### src/rtl/excit_timing_gen.sv
// Excitation timing generator: settle, then a 50% Sync square wave with per-measurement
// period index; stops cleanly on a measurement boundary or immediately on Abort.
module excit_timing_gen #(
  parameter int PERIODS    = 8,
  parameter int SETTLE_CYC = 16,
  parameter int DIV_W      = 16
) (
  input  logic             Clk,
  input  logic             Rst,
  input  logic             Start,
  input  logic             StopReq,
  input  logic             Abort,
  input  logic [DIV_W-1:0] HalfDiv,
  output logic             EnExcit,
  output logic             Sync,
  output logic [7:0]       periodCnt,
  output logic             MeasDone,
  output logic             Busy
);

  typedef enum logic [1:0] {IDLE, SETTLE, RUN} state_t;

  localparam logic [7:0]   LAST_PER    = 8'(PERIODS - 1);
  localparam logic [15:0]  LAST_SETTLE = 16'(SETTLE_CYC - 1);
  localparam logic [DIV_W:0] ONE       = (DIV_W+1)'(1);

  state_t           state;
  logic [DIV_W-1:0] h;
  logic [DIV_W:0]   div_cnt;
  logic [DIV_W:0]   div_nxt;
  logic [DIV_W:0]   div_last;
  logic [DIV_W:0]   h_ext;
  logic [15:0]      settle_cnt;
  logic             stop_pend;
  logic             go_idle;

  assign h_ext    = {1'b0, h};
  assign div_last = {h, 1'b0} - ONE;
  assign div_nxt  = div_cnt + ONE;

  // Measurement boundary: periodCnt already wrapped to 0 at the last falling edge.
  always_comb begin
    go_idle = 1'b0;
    if (Abort)
      go_idle = 1'b1;
    else if (state == SETTLE && StopReq)
      go_idle = 1'b1;
    else if (state == RUN && div_cnt == div_last && stop_pend && periodCnt == 8'd0)
      go_idle = 1'b1;
  end

  always_ff @(posedge Clk) begin
    if (Rst || go_idle) begin
      state      <= IDLE;
      h          <= '0;
      div_cnt    <= '0;
      settle_cnt <= '0;
      stop_pend  <= 1'b0;
      EnExcit    <= 1'b0;
      Sync       <= 1'b0;
      periodCnt  <= 8'd0;
      MeasDone   <= 1'b0;
      Busy       <= 1'b0;
    end else begin
      MeasDone <= 1'b0;
      case (state)
        IDLE: begin
          if (Start) begin
            h          <= (HalfDiv == '0) ? DIV_W'(1) : HalfDiv;
            settle_cnt <= '0;
            state      <= SETTLE;
            EnExcit    <= 1'b1;
            Busy       <= 1'b1;
          end
        end
        SETTLE: begin
          if (settle_cnt == LAST_SETTLE) begin
            state   <= RUN;
            div_cnt <= '0;
            Sync    <= 1'b1;
          end else begin
            settle_cnt <= settle_cnt + 16'd1;
          end
        end
        RUN: begin
          if (StopReq)
            stop_pend <= 1'b1;
          if (div_cnt == div_last) begin
            div_cnt <= '0;
            Sync    <= 1'b1;
          end else begin
            div_cnt <= div_nxt;
            Sync    <= (div_nxt < h_ext);
            if (div_nxt == h_ext) begin
              if (periodCnt == LAST_PER) begin
                periodCnt <= 8'd0;
                MeasDone  <= 1'b1;
              end else begin
                periodCnt <= periodCnt + 8'd1;
              end
            end
          end
        end
        default: state <= IDLE;
      endcase
    end
  end

endmodule

### config.mk
export PLATFORM = asap7
export DESIGN_NAME = excit_timing_gen
export DESIGN_NICKNAME = d
export VERILOG_FILES = /design/src/rtl/excit_timing_gen.sv
export SDC_FILE = /design/constraint.sdc
export NUM_CORES = 1
export LEC_CHECK = 0
export BUFFER_PORTS_ARGS = -buffer_cell BUFx2_ASAP7_75t_R
export CORE_UTILIZATION = 40
export CORNER = WC
export DETAILED_ROUTE_END_ITERATION = 7
export HOLD_SLACK_MARGIN = 6.0
export PLACE_DENSITY = 0.6
export SKIP_CTS_REPAIR_TIMING = 1
export SYNTH_ARGS = -nofsm -noshare
export SYNTH_HDL_FRONTEND = slang
export SYNTH_SLANG_ARGS = --single-unit
### constraint.sdc
# times in ps, capacitances in fF
create_clock -name Clk -period 1045 [get_ports Clk]
set_input_delay 209 -clock Clk [delete_from_list [all_inputs] [get_ports Clk]]
set_output_delay 209 -clock Clk [all_outputs]
set_load 5 [all_outputs]
==> results.json, run 1 <==
{
  "die_h_um": 14.8,
  "syn-mean-instance-area_um2": 0.120,
  "m4_length_um": 88,
  "crit_chain": "AND4x1 > AND4x1 > XNOR2x2 > OR3x1 > OR5x1 > OR2x2 > OA21x2 > BUFx2 > AND2x2",
  "dr.max_layer_used": "M5",
  "slew_headroom": 0.247,
  "ioPinCount": 33,
  "ys_types": 40,
  "required_ps": 1133,
  "tns_ps": 0,
  "grt_pass1_wl_um": 2130,
  "drtIter0Drc": 130,
  "critical_path.max_stage_delay_ps": 154,
  "ant_nets": 0,
  "die_w_um": 14.8,
  "post-place-cells": 623,
  "finalSetupViolations": 0,
  "viasPerCell": 7.42,
  "cts.clk_slew.worst_paths_ps": 33,
  "leakagePower_nw": 923,
  "ys_seq_area_frac": 0.281,
  "cts_sinks": 63,
  "routabilityCongestion": 0.555,
  "drive_gt1_frac": 0.360,
  "wl_m3_um": 648,
  "post-dp-hpwl_um": 999,
  "drc": 0,
  "routed_wl_um": 1350,
  "synth_top_area_frac": 0.281,
  "p_sw_mw": 0.0320,
  "cp-end-kind": "flop",
  "grt_start_max_net_pins": 49,
  "hold_start": "periodCnt[3]",
  "cts_root_buf": "BUFx4",
  "hp-class": "flop to flop",
  "synth.most_common_cell": "DFFHQNx1",
  "track_usage": 0.0775,
  "clk_latency_ps": 91,
  "r2r_setup_slack_ps": 252,
  "crit_arrival_ps": 881,
  "synthCells": 544,
  "slew_viol_final": 0,
  "post-route-min-period_ps": 793,
  "cts_tree": "done",
  "cts_buffer_depth": 2,
  "synth_top_flop_cell": "DFFHQNx1",
  "port_buffers": 32,
  "drtPass1Iterations": 4,
  "setup.worst_path.start": "h[5]",
  "finalHoldViolCount": 0,
  "start_kind": "flop",
  "drt-m2-wl_um": 589,
  "reg2reg_from": "h[5]",
  "cp_max_fo": 48,
  "synthTopCellsByArea": "DFFHQNx1, XNOR2x2, AND3x1",
  "async_reset_ff_frac": 0,
  "ys_seq_elements": 63,
  "fin_worst_skew_ps": 6.03,
  "start_util": 0.404,
  "wl_per_cell_um": 2.12,
  "combPwrFrac": 0.149,
  "stdcell_count": 639,
  "final_area_um2": 68.8,
  "placed_cell_area_um2": 66.6,
  "rows": 47,
  "status": "finished clean",
  "antenna_cells": 0,
  "rr_worst_depth": 9,
  "p_sw_frac": 0.246,
  "core_area_um2": 162,
  "critPathSlowestCell": "DFFHQNx1",
  "worst-setup-path-type": "flop to flop",
  "cap_viol_max_count": 0,
  "seqPwrFrac": 0.451,
  "critPathCapture": "stop_pend",
  "path_delay_family": "simple AND/OR/NAND/NOR gates",
  "yosysTopAreaCell": "DFFHQNx1",
  "numCtsBuffers": 9,
  "crit_buf_inv": 1,
  "rsz0062_at_grt": "false",
  "syn_nets": 565,
  "crit_top_cell": "AND4x1",
  "max_freq_mhz": 1260,
  "worstMarginPinSlew_ps": 241,
  "ctsHtreeMaxLevel": 3,
  "ir_drop_v": 0.000829,
  "fill_cells": 820,
  "cp.depth": 9,
  "rr_endpoint": "stop_pend",
  "grt-ovfl-total": 0,
  "synth_common_cells": "DFFHQNx1, INVx1, BUFx2, AND3x1, NAND2x1",
  "vias": 4742,
  "grt_pass1_vias": 4297,
  "p_int_mw": 0.0973,
  "finalNetCount": 561,
  "netlist_area_um2": 65.4,
  "p_per_area_nw_per_um2": 1890,
  "areaGrowthSynthToFinish_pct": 5.26,
  "p_clk_frac": 0.399,
  "final.period_utilization": 0.759,
  "ys_warn_count": 1,
  "die_area_um2": 219
}
[worst min path at each step]
stage                               to  slack (ps)  cells past startpoint
after CTS                 periodCnt[3]         100                      1
after detailed placement  periodCnt[3]         100                      1
after global placement    periodCnt[3]          99                      1
final                     periodCnt[3]         100                      1
after global routing      periodCnt[3]         106                      1
after floorplan           periodCnt[3]          91                      1
[flip-flops by register name, summed over array words and instances (netlist names)]
signal and count:
div_cnt 17, h 16, settle_cnt 16, periodCnt 8
state 2, Busy 1, MeasDone 1, Sync 1
stop_pend 1
[power groups by stage]
stage               Combinational (mW)  Sequential [mW]  Clock, mW
global route                    0.0204           0.0588     0.0544
global placement                0.0194           0.0609          0
CTS                             0.0195           0.0587     0.0528
detailed placement              0.0194           0.0609          0
finish                          0.0195           0.0588     0.0520
floorplan                       0.0183           0.0599          0
[per-stage QoR]
stage,setup slack [ps],util,power (mW),hold slack (ps)
CTS,261,0.426,0.131,99.7
finish,252,0.426,0.130,100
global placement,275,0.412,0.0803,98.6
global route,232,0.426,0.134,106
floorplan,347,-,0.0782,91.5
detailed placement,267,0.412,0.0804,100
[routing by layer]
| layer | global-route usage | vias to the layer above |
|---|---|---|
| M4 | 0.0181 | 28 |
| M1 | - | 1878 |
| M6 | 0 | 0 |
| M2 | 0.191 | 2634 |
| M7 | 0 | - |
| M3 | 0.149 | 202 |
| M5 | 0.0192 | 0 |
[logic make-up after synthesis]
group	Yosys count	synth area share
buf+inv	110	0.102
compound gates	112	0.199
xor+xnor	41	0.101
simple gates	214	0.309
fa+ha+maj	4	0.00803
flops	63	0.281
[cells in the final DEF (no fill, tap or decap), types with 17 or more instances in the layout]
| cell type | count |
|---|---|
| OR2x2 | 17 |
| AND4x1 | 21 |
| AO21x1 | 25 |
| AND3x1 | 40 |
| OA21x2 | 23 |
| OA211x2 | 21 |
| BUFx2 | 35 |
| AND2x2 | 29 |
| OR3x1 | 26 |
| XNOR2x2 | 27 |
| DFFHQNx1 | 63 |
| INVx1 | 61 |
| NAND2x1 | 30 |
[final cells by class]
cell class / count / area, um2 / share of cell area
clock inverters: 2 / 0.175 / 0.00254
flip-flops and latches: 63 / 18.4 / 0.267
well taps: 94 / 2.74 / 0.0398
repair buffers: 34 / 2.48 / 0.0360
clock buffers: 14 / 2.04 / 0.0297
inverters: 61 / 2.67 / 0.0388
multi-input cells: 371 / 40.4 / 0.586
Note: power is estimated with default switching activity, not from simulation.
==> inputs of run 2 (changes only) <==
--- a/config.mk
+++ b/config.mk
@@ -5,12 +5,13 @@
 export SDC_FILE = /design/constraint.sdc
 export NUM_CORES = 1
 export LEC_CHECK = 0
+export ABC_AREA = 1
 export BUFFER_PORTS_ARGS = -buffer_cell BUFx2_ASAP7_75t_R
 export CORE_UTILIZATION = 40
 export CORNER = WC
 export DETAILED_ROUTE_END_ITERATION = 7
 export HOLD_SLACK_MARGIN = 6.0
-export PLACE_DENSITY = 0.6
+export PLACE_DENSITY = 0.59
 export SKIP_CTS_REPAIR_TIMING = 1
 export SYNTH_ARGS = -nofsm -noshare
 export SYNTH_HDL_FRONTEND = slang
==> constraint.sdc (replaced) <==
# times in ps, capacitances in fF
create_clock -name Clk -period 760 [get_ports Clk]
set_input_delay 152 -clock Clk [delete_from_list [all_inputs] [get_ports Clk]]
set_output_delay 152 -clock Clk [all_outputs]
set_load 5 [all_outputs]
==> run 2 against run 1 <==
  * Design area increased by 33%
  * Final cell count increased by 40%
  * Area after synthesis increased by 32%
  * Die area increased by 27%
  * Utilization increased by 0.39 points
  * Setup slack got worse by 190 ps
  * Critical path depth increased by 6
==> results.json, run 2 <==
{
  "finalHoldViolCount": 0,
  "finalSetupViolations": 0,
  "fin_worst_skew_ps": 7.05,
  "clk_latency_ps": 94,
  "ys_seq_area_frac": 0.213,
  "hold_start": "settle_cnt[3]",
  "die_h_um": 16.7,
  "port_buffers": 32,
  "grt_start_max_net_pins": 32,
  "rr_worst_depth": 15,
  "min_path_cells": 2,
  "p_per_area_nw_per_um2": 2150,
  "syn-mean-instance-area_um2": 0.114,
  "drtPass1Iterations": 3,
  "synth_top_flop_cell": "DFFHQNx1",
  "post-route-min-period_ps": 703,
  "cp-end-kind": "flop",
  "slew_headroom": 0.529,
  "wl_per_cell_um": 1.90,
  "crit_top_cell": "NAND2x1",
  "dr.max_layer_used": "M5",
  "critPathSlowestCell": "DFFHQNx1",
  "reg.largest.list": "div_cnt (17), h (16), settle_cnt (16)",
  "slew_viol_final": 0,
  "viasPerCell": 6.45,
  "fill_cells": 1145,
  "mostFrequentLayoutCell": "INVx1",
  "ioPinCount": 33,
  "cts_tree": "done",
  "critical_path.max_stage_delay_ps": 121,
  "min_to": "settle_cnt[3]",
  "start_util": 0.404,
  "rows": 54,
  "cts_buffer_depth": 2,
  "status": "finished clean",
  "grt_pass1_vias": 5272,
  "seq_area_um2": 18.4,
  "routed_wl_um": 1700,
  "antenna_cells": 0,
  "hp-class": "flop to flop",
  "final_cell_mix": "INVx1, NOR2x1, NAND2x1, DFFHQNx1, BUFx2",
  "cts.clk_slew.worst_paths_ps": 36,
  "drive_gt1_frac": 0.247,
  "routabilityCongestion": 0.555,
  "areaGrowthSynthToFinish_pct": 6.36,
  "max_freq_mhz": 1420,
  "cts_root_buf": "BUFx4",
  "top_register": "div_cnt",
  "grt_pass1_wl_um": 2690,
  "async_reset_ff_frac": 0,
  "yosysTopAreaCell": "DFFHQNx1",
  "grt-ovfl-total": 0,
  "core_area_um2": 213,
  "placed_cell_area_um2": 90.0,
  "cap_viol_max_count": 0,
  "final.period_utilization": 0.925,
  "rr_endpoint": "periodCnt[3]",
  "numCtsBuffers": 9,
  "synth_top_area_frac": 0.213,
  "drt-m2-wl_um": 754,
  "syn_nets": 774,
  "post-dp-hpwl_um": 1420,
  "tns_ps": 0,
  "multi_input_area_um2": 59.1,
  "required_ps": 849,
  "wl_m3_um": 839,
  "cts_sinks": 63,
  "worstMarginPinSlew_ps": 151,
  "cp_max_fo": 7,
  "final_area_um2": 91.6,
  "ctsHtreeMaxLevel": 3,
  "ys_types": 37,
  "synth.most_common_cell": "INVx1",
  "rsz0062_at_grt": "false",
  "reg2reg_from": "div_cnt[0]",
  "die_w_um": 16.7,
  "vias": 5777,
  "track_usage": 0.0767,
  "setup.worst_path.start": "div_cnt[0]",
  "finalNetCount": 803,
  "die_area_um2": 278,
  "leakagePower_nw": 1080,
  "crit_chain": "NOR2x2 > NAND2x1 > NOR2x2 > NAND2x1 > NOR2x1 > XOR2x2 > INVx1 > NAND2x1 > AOI21x1 > NAND2x1 > NOR2x2 > NAND2x2 > NOR2x1 > AOI21x1 > NOR2x1",
  "synth_common_cells": "INVx1, NOR2x1, NAND2x1, DFFHQNx1",
  "start_kind": "flop",
  "ys_seq_elements": 63,
  "synthTopCellsByArea": "DFFHQNx1, NOR2x1, NAND2x1",
  "m4_length_um": 70,
  "r2r_setup_slack_ps": 57,
  "preCtsSetupSlack_ps": 63.9,
  "netlist_area_um2": 86.2,
  "ir_drop_v": 0.000693,
  "largest_register_ff_count": 17,
  "synthCells": 753,
  "drtIter0Drc": 126,
  "worst-setup-path-type": "flop to flop",
  "crit_arrival_ps": 791,
  "ys_warn_count": 1,
  "drc": 0,
  "ant_nets": 0,
  "layout_setup_ws_ps": 57.4
}
-- run 2: area by class of cell --
| type | instances | share of cell area |
|---|---|---|
| multi-input cells | 532 | 0.645 |
| well taps | 108 | 0.0344 |
| repair buffers | 43 | 0.0369 |
| clock inverters | 6 | 0.00573 |
| clock buffers | 10 | 0.0122 |
| inverters | 133 | 0.0654 |
| flip-flops and latches | 63 | 0.200 |
-- run 2: cells by family after synthesis --
| family | share of synthesized area |
|---|---|
| flip-flops | 0.213 |
| AO/OA/AOI/OAI | 0.177 |
| adder cells (fa/ha/maj) | 0.00305 |
| buffers and inverters | 0.101 |
| AND/OR/NAND/NOR | 0.426 |
| XOR/XNOR | 0.0802 |
-- run 2: how the worst max path moves through the flow --
stage                   endpoint  cells past startpoint
floorplan            div_cnt[11]                     13
global placement    periodCnt[3]                     15
detailed placement  periodCnt[2]                     15
CTS                 periodCnt[3]                     15
global route        periodCnt[3]                     15
finish              periodCnt[3]                     15
-- run 2: metal layers --
metal,vias up,global-route usage
M1,2424,-
M2,3163,0.185
M3,154,0.155
M4,36,0.0140
M5,0,0.0182
M6,0,0
M7,-,0
-- run 2: worst max-delay path: cells and delay by family (launching register included) --
family / cells / cell delay (ps)
and+or+nand+nor: 11 / 432
DFF: 1 / 121
xor gates and xnor gates: 1 / 66
AOI/OAI and AO/OA: 2 / 54
buffers and inverters: 1 / 20
-- run 2: per-stage QoR --
| stage | hold slack (ps) | instances | total power, mW | utilization |
|---|---|---|---|---|
| after CTS | 100 | 895 | 0.199 | 0.430 |
| final | 99.4 | 895 | 0.197 | 0.430 |
| after floorplan | 96.5 | 753 | 0.138 | - |
| after global placement | 99.5 | 879 | 0.144 | 0.422 |
| after global routing | 105 | 895 | 0.205 | 0.430 |
| after detailed placement | 100 | 879 | 0.144 | 0.422 |
-- run 2: report_power, final --
| group | leakage, nW | internal, mW | total (mW) | switching (mW) |
|---|---|---|---|---|
| Sequential | 160 | 0.0782 | 0.0803 | 0.00189 |
| Clock | 27.6 | 0.0243 | 0.0561 | 0.0318 |
| Combinational | 895 | 0.0229 | 0.0608 | 0.0370 |
| Total | 1080 | 0.125 | 0.197 | 0.0706 |
==> inputs of run 3 (changes only) <==
--- a/config.mk
+++ b/config.mk
@@ -10,8 +10,9 @@
 export CORE_UTILIZATION = 40
 export CORNER = WC
 export DETAILED_ROUTE_END_ITERATION = 7
+export GPL_TIMING_DRIVEN = 0
 export HOLD_SLACK_MARGIN = 6.0
-export PLACE_DENSITY = 0.59
+export PLACE_DENSITY = 0.61
 export SKIP_CTS_REPAIR_TIMING = 1
 export SYNTH_ARGS = -nofsm -noshare
 export SYNTH_HDL_FRONTEND = slang
==> run 3 against run 2 <==
  * Design area up 1.8%
  * Die area unchanged
  * Combinational power is 3.6% higher
  * Highest routed layer unchanged
  * Via count grew 1.9%
  * Final cell count grew 1.5%
  * Setup slack lost 14 ps
  * Sequential power is 0.7% lower
  * Power up 0.47%
  * Sequential cell count stayed put
  * Clock skew up 0.59 ps
==> results.json, run 3 (same netlist as run 2, synthesis figures left out) <==
{
  "start_kind": "flop",
  "finalNetCount": 817,
  "start_util": 0.404,
  "antenna_cells": 0,
  "rows": 54,
  "p_per_area_nw_per_um2": 2120,
  "crit_top_cell": "INVx1",
  "final.period_utilization": 0.943,
  "mostFrequentLayoutCell": "INVx1",
  "ioPinCount": 33,
  "tns_ps": 0,
  "worst-setup-path-type": "flop to flop",
  "leakagePower_nw": 1120,
  "die_w_um": 16.7,
  "max_freq_mhz": 1390,
  "drive_gt1_frac": 0.259,
  "drtIter0Drc": 76,
  "cap_viol_max_count": 0,
  "cts_buffer_depth": 2,
  "stdcell_count": 908,
  "routabilityCongestion": 0.587,
  "routed_wl_um": 1700,
  "finalHoldViolCount": 0,
  "areaGrowthSynthToFinish_pct": 8.24,
  "rsz0062_at_grt": "false",
  "critPathSlowestCell": "DFFHQNx1",
  "core_area_um2": 213,
  "post-dp-hpwl_um": 1390,
  "final_area_um2": 93.3,
  "slew_headroom": 0.475,
  "die_area_um2": 278,
  "drtPass1Iterations": 4,
  "cp_max_fo": 10,
  "cts_tree": "done",
  "required_ps": 830,
  "crit_buf_inv": 4,
  "top_register": "div_cnt",
  "critical_path.max_stage_delay_ps": 118,
  "r2r_setup_slack_ps": 43,
  "track_usage": 0.0756,
  "ant_nets": 0,
  "viasPerCell": 6.49,
  "numCtsBuffers": 9,
  "cts.clk_slew.worst_paths_ps": 33,
  "ctsHtreeMaxLevel": 3,
  "status": "finished clean",
  "wl_per_cell_um": 1.87,
  "grt_start_max_net_pins": 11,
  "port_buffers": 32,
  "post-place-cells": 893,
  "grt-ovfl-total": 0,
  "reg.largest.list": "div_cnt (17), h (16), settle_cnt (16)",
  "fin_worst_skew_ps": 7.64,
  "drc": 0,
  "slew_viol_final": 0,
  "crit_arrival_ps": 787,
  "hp-class": "flop to flop",
  "cts_sinks": 63,
  "whs_ps": 101,
  "cp-end-kind": "flop",
  "final_cell_mix": "INVx1, NOR2x1, NAND2x1, DFFHQNx1, BUFx2",
  "clk_latency_ps": 93,
  "die_h_um": 16.7,
  "crit_chain": "NAND2x2 > NOR2x2 > NAND3x2 > OA21x2 > INVx1 > AO21x1 > AND3x1 > INVx1 > NOR3x1 > AOI21x1 > INVx4 > BUFx12f > NOR3x2",
  "largest_register_ff_count": 17,
  "ir_drop_v": 0.000651,
  "finalSetupViolations": 0,
  "path_delay_family": "simple AND/OR/NAND/NOR gates",
  "vias": 5889,
  "grt_pass1_wl_um": 2670,
  "placed_cell_area_um2": 91.6,
  "grt_pass1_vias": 5408,
  "worstMarginPinSlew_ps": 168,
  "cts_root_buf": "BUFx4",
  "post-route-min-period_ps": 717
}
## run 3: final timing paths
path | cells past startpoint | endpoint | from
worst max register to register | 13 | Sync | h[0]
worst max-delay path | 13 | Sync | h[0]
worst min-delay path | 2 | settle_cnt[3] | settle_cnt[3]
worst min register to register | 2 | settle_cnt[3] | settle_cnt[3]
## run 3: metrics by stage
| stage | utilization | setup WS (ps) | total power, mW |
|---|---|---|---|
| global placement | 0.430 | 48.3 | 0.146 |
| floorplan | - | 139 | 0.138 |
| detailed placement | 0.430 | 50.2 | 0.146 |
| finish | 0.437 | 43.0 | 0.198 |
| global route | 0.437 | 21.1 | 0.205 |
| CTS | 0.437 | 45.7 | 0.199 |
## run 3: power by group
group	switching (mW)	internal [mW]	leakage [nW]
clock network	0.0281	0.0273	26.9
registers	0.00116	0.0784	160
logic	0.0382	0.0239	935
total	0.0674	0.130	1120
## run 3: worst register-to-register path: cells and delay by family, from the launching register on
family | cells | stage delay [ps]
DFF | 1 | 118
AOI/OAI and AO/OA | 3 | 168
buffers and inverters | 4 | 134
and+or+nand+nor | 6 | 274
## run 3: final cells by class
class / instances / area, um2
plain buffers: 25 / 2.70
multi-input cells: 532 / 59.1
inverters: 133 / 5.99
clock inverters: 2 / 0.146
flip-flops and latches: 63 / 18.4
clock buffers: 13 / 1.47
repair buffers: 32 / 2.33
fillers: 1145 / 120
well taps: 108 / 3.15
## run 3: routing by layer
layer	wire length, um	global-route usage	share of wire	vias up
M1	-	-	-	2451
M2	795	0.187	0.47	3238
M3	804	0.149	0.47	160
M4	63	0.0130	0.037	40
M5	33	0.0176	0.019	0
M6	0	0	0	0
M7	0	0	0	-
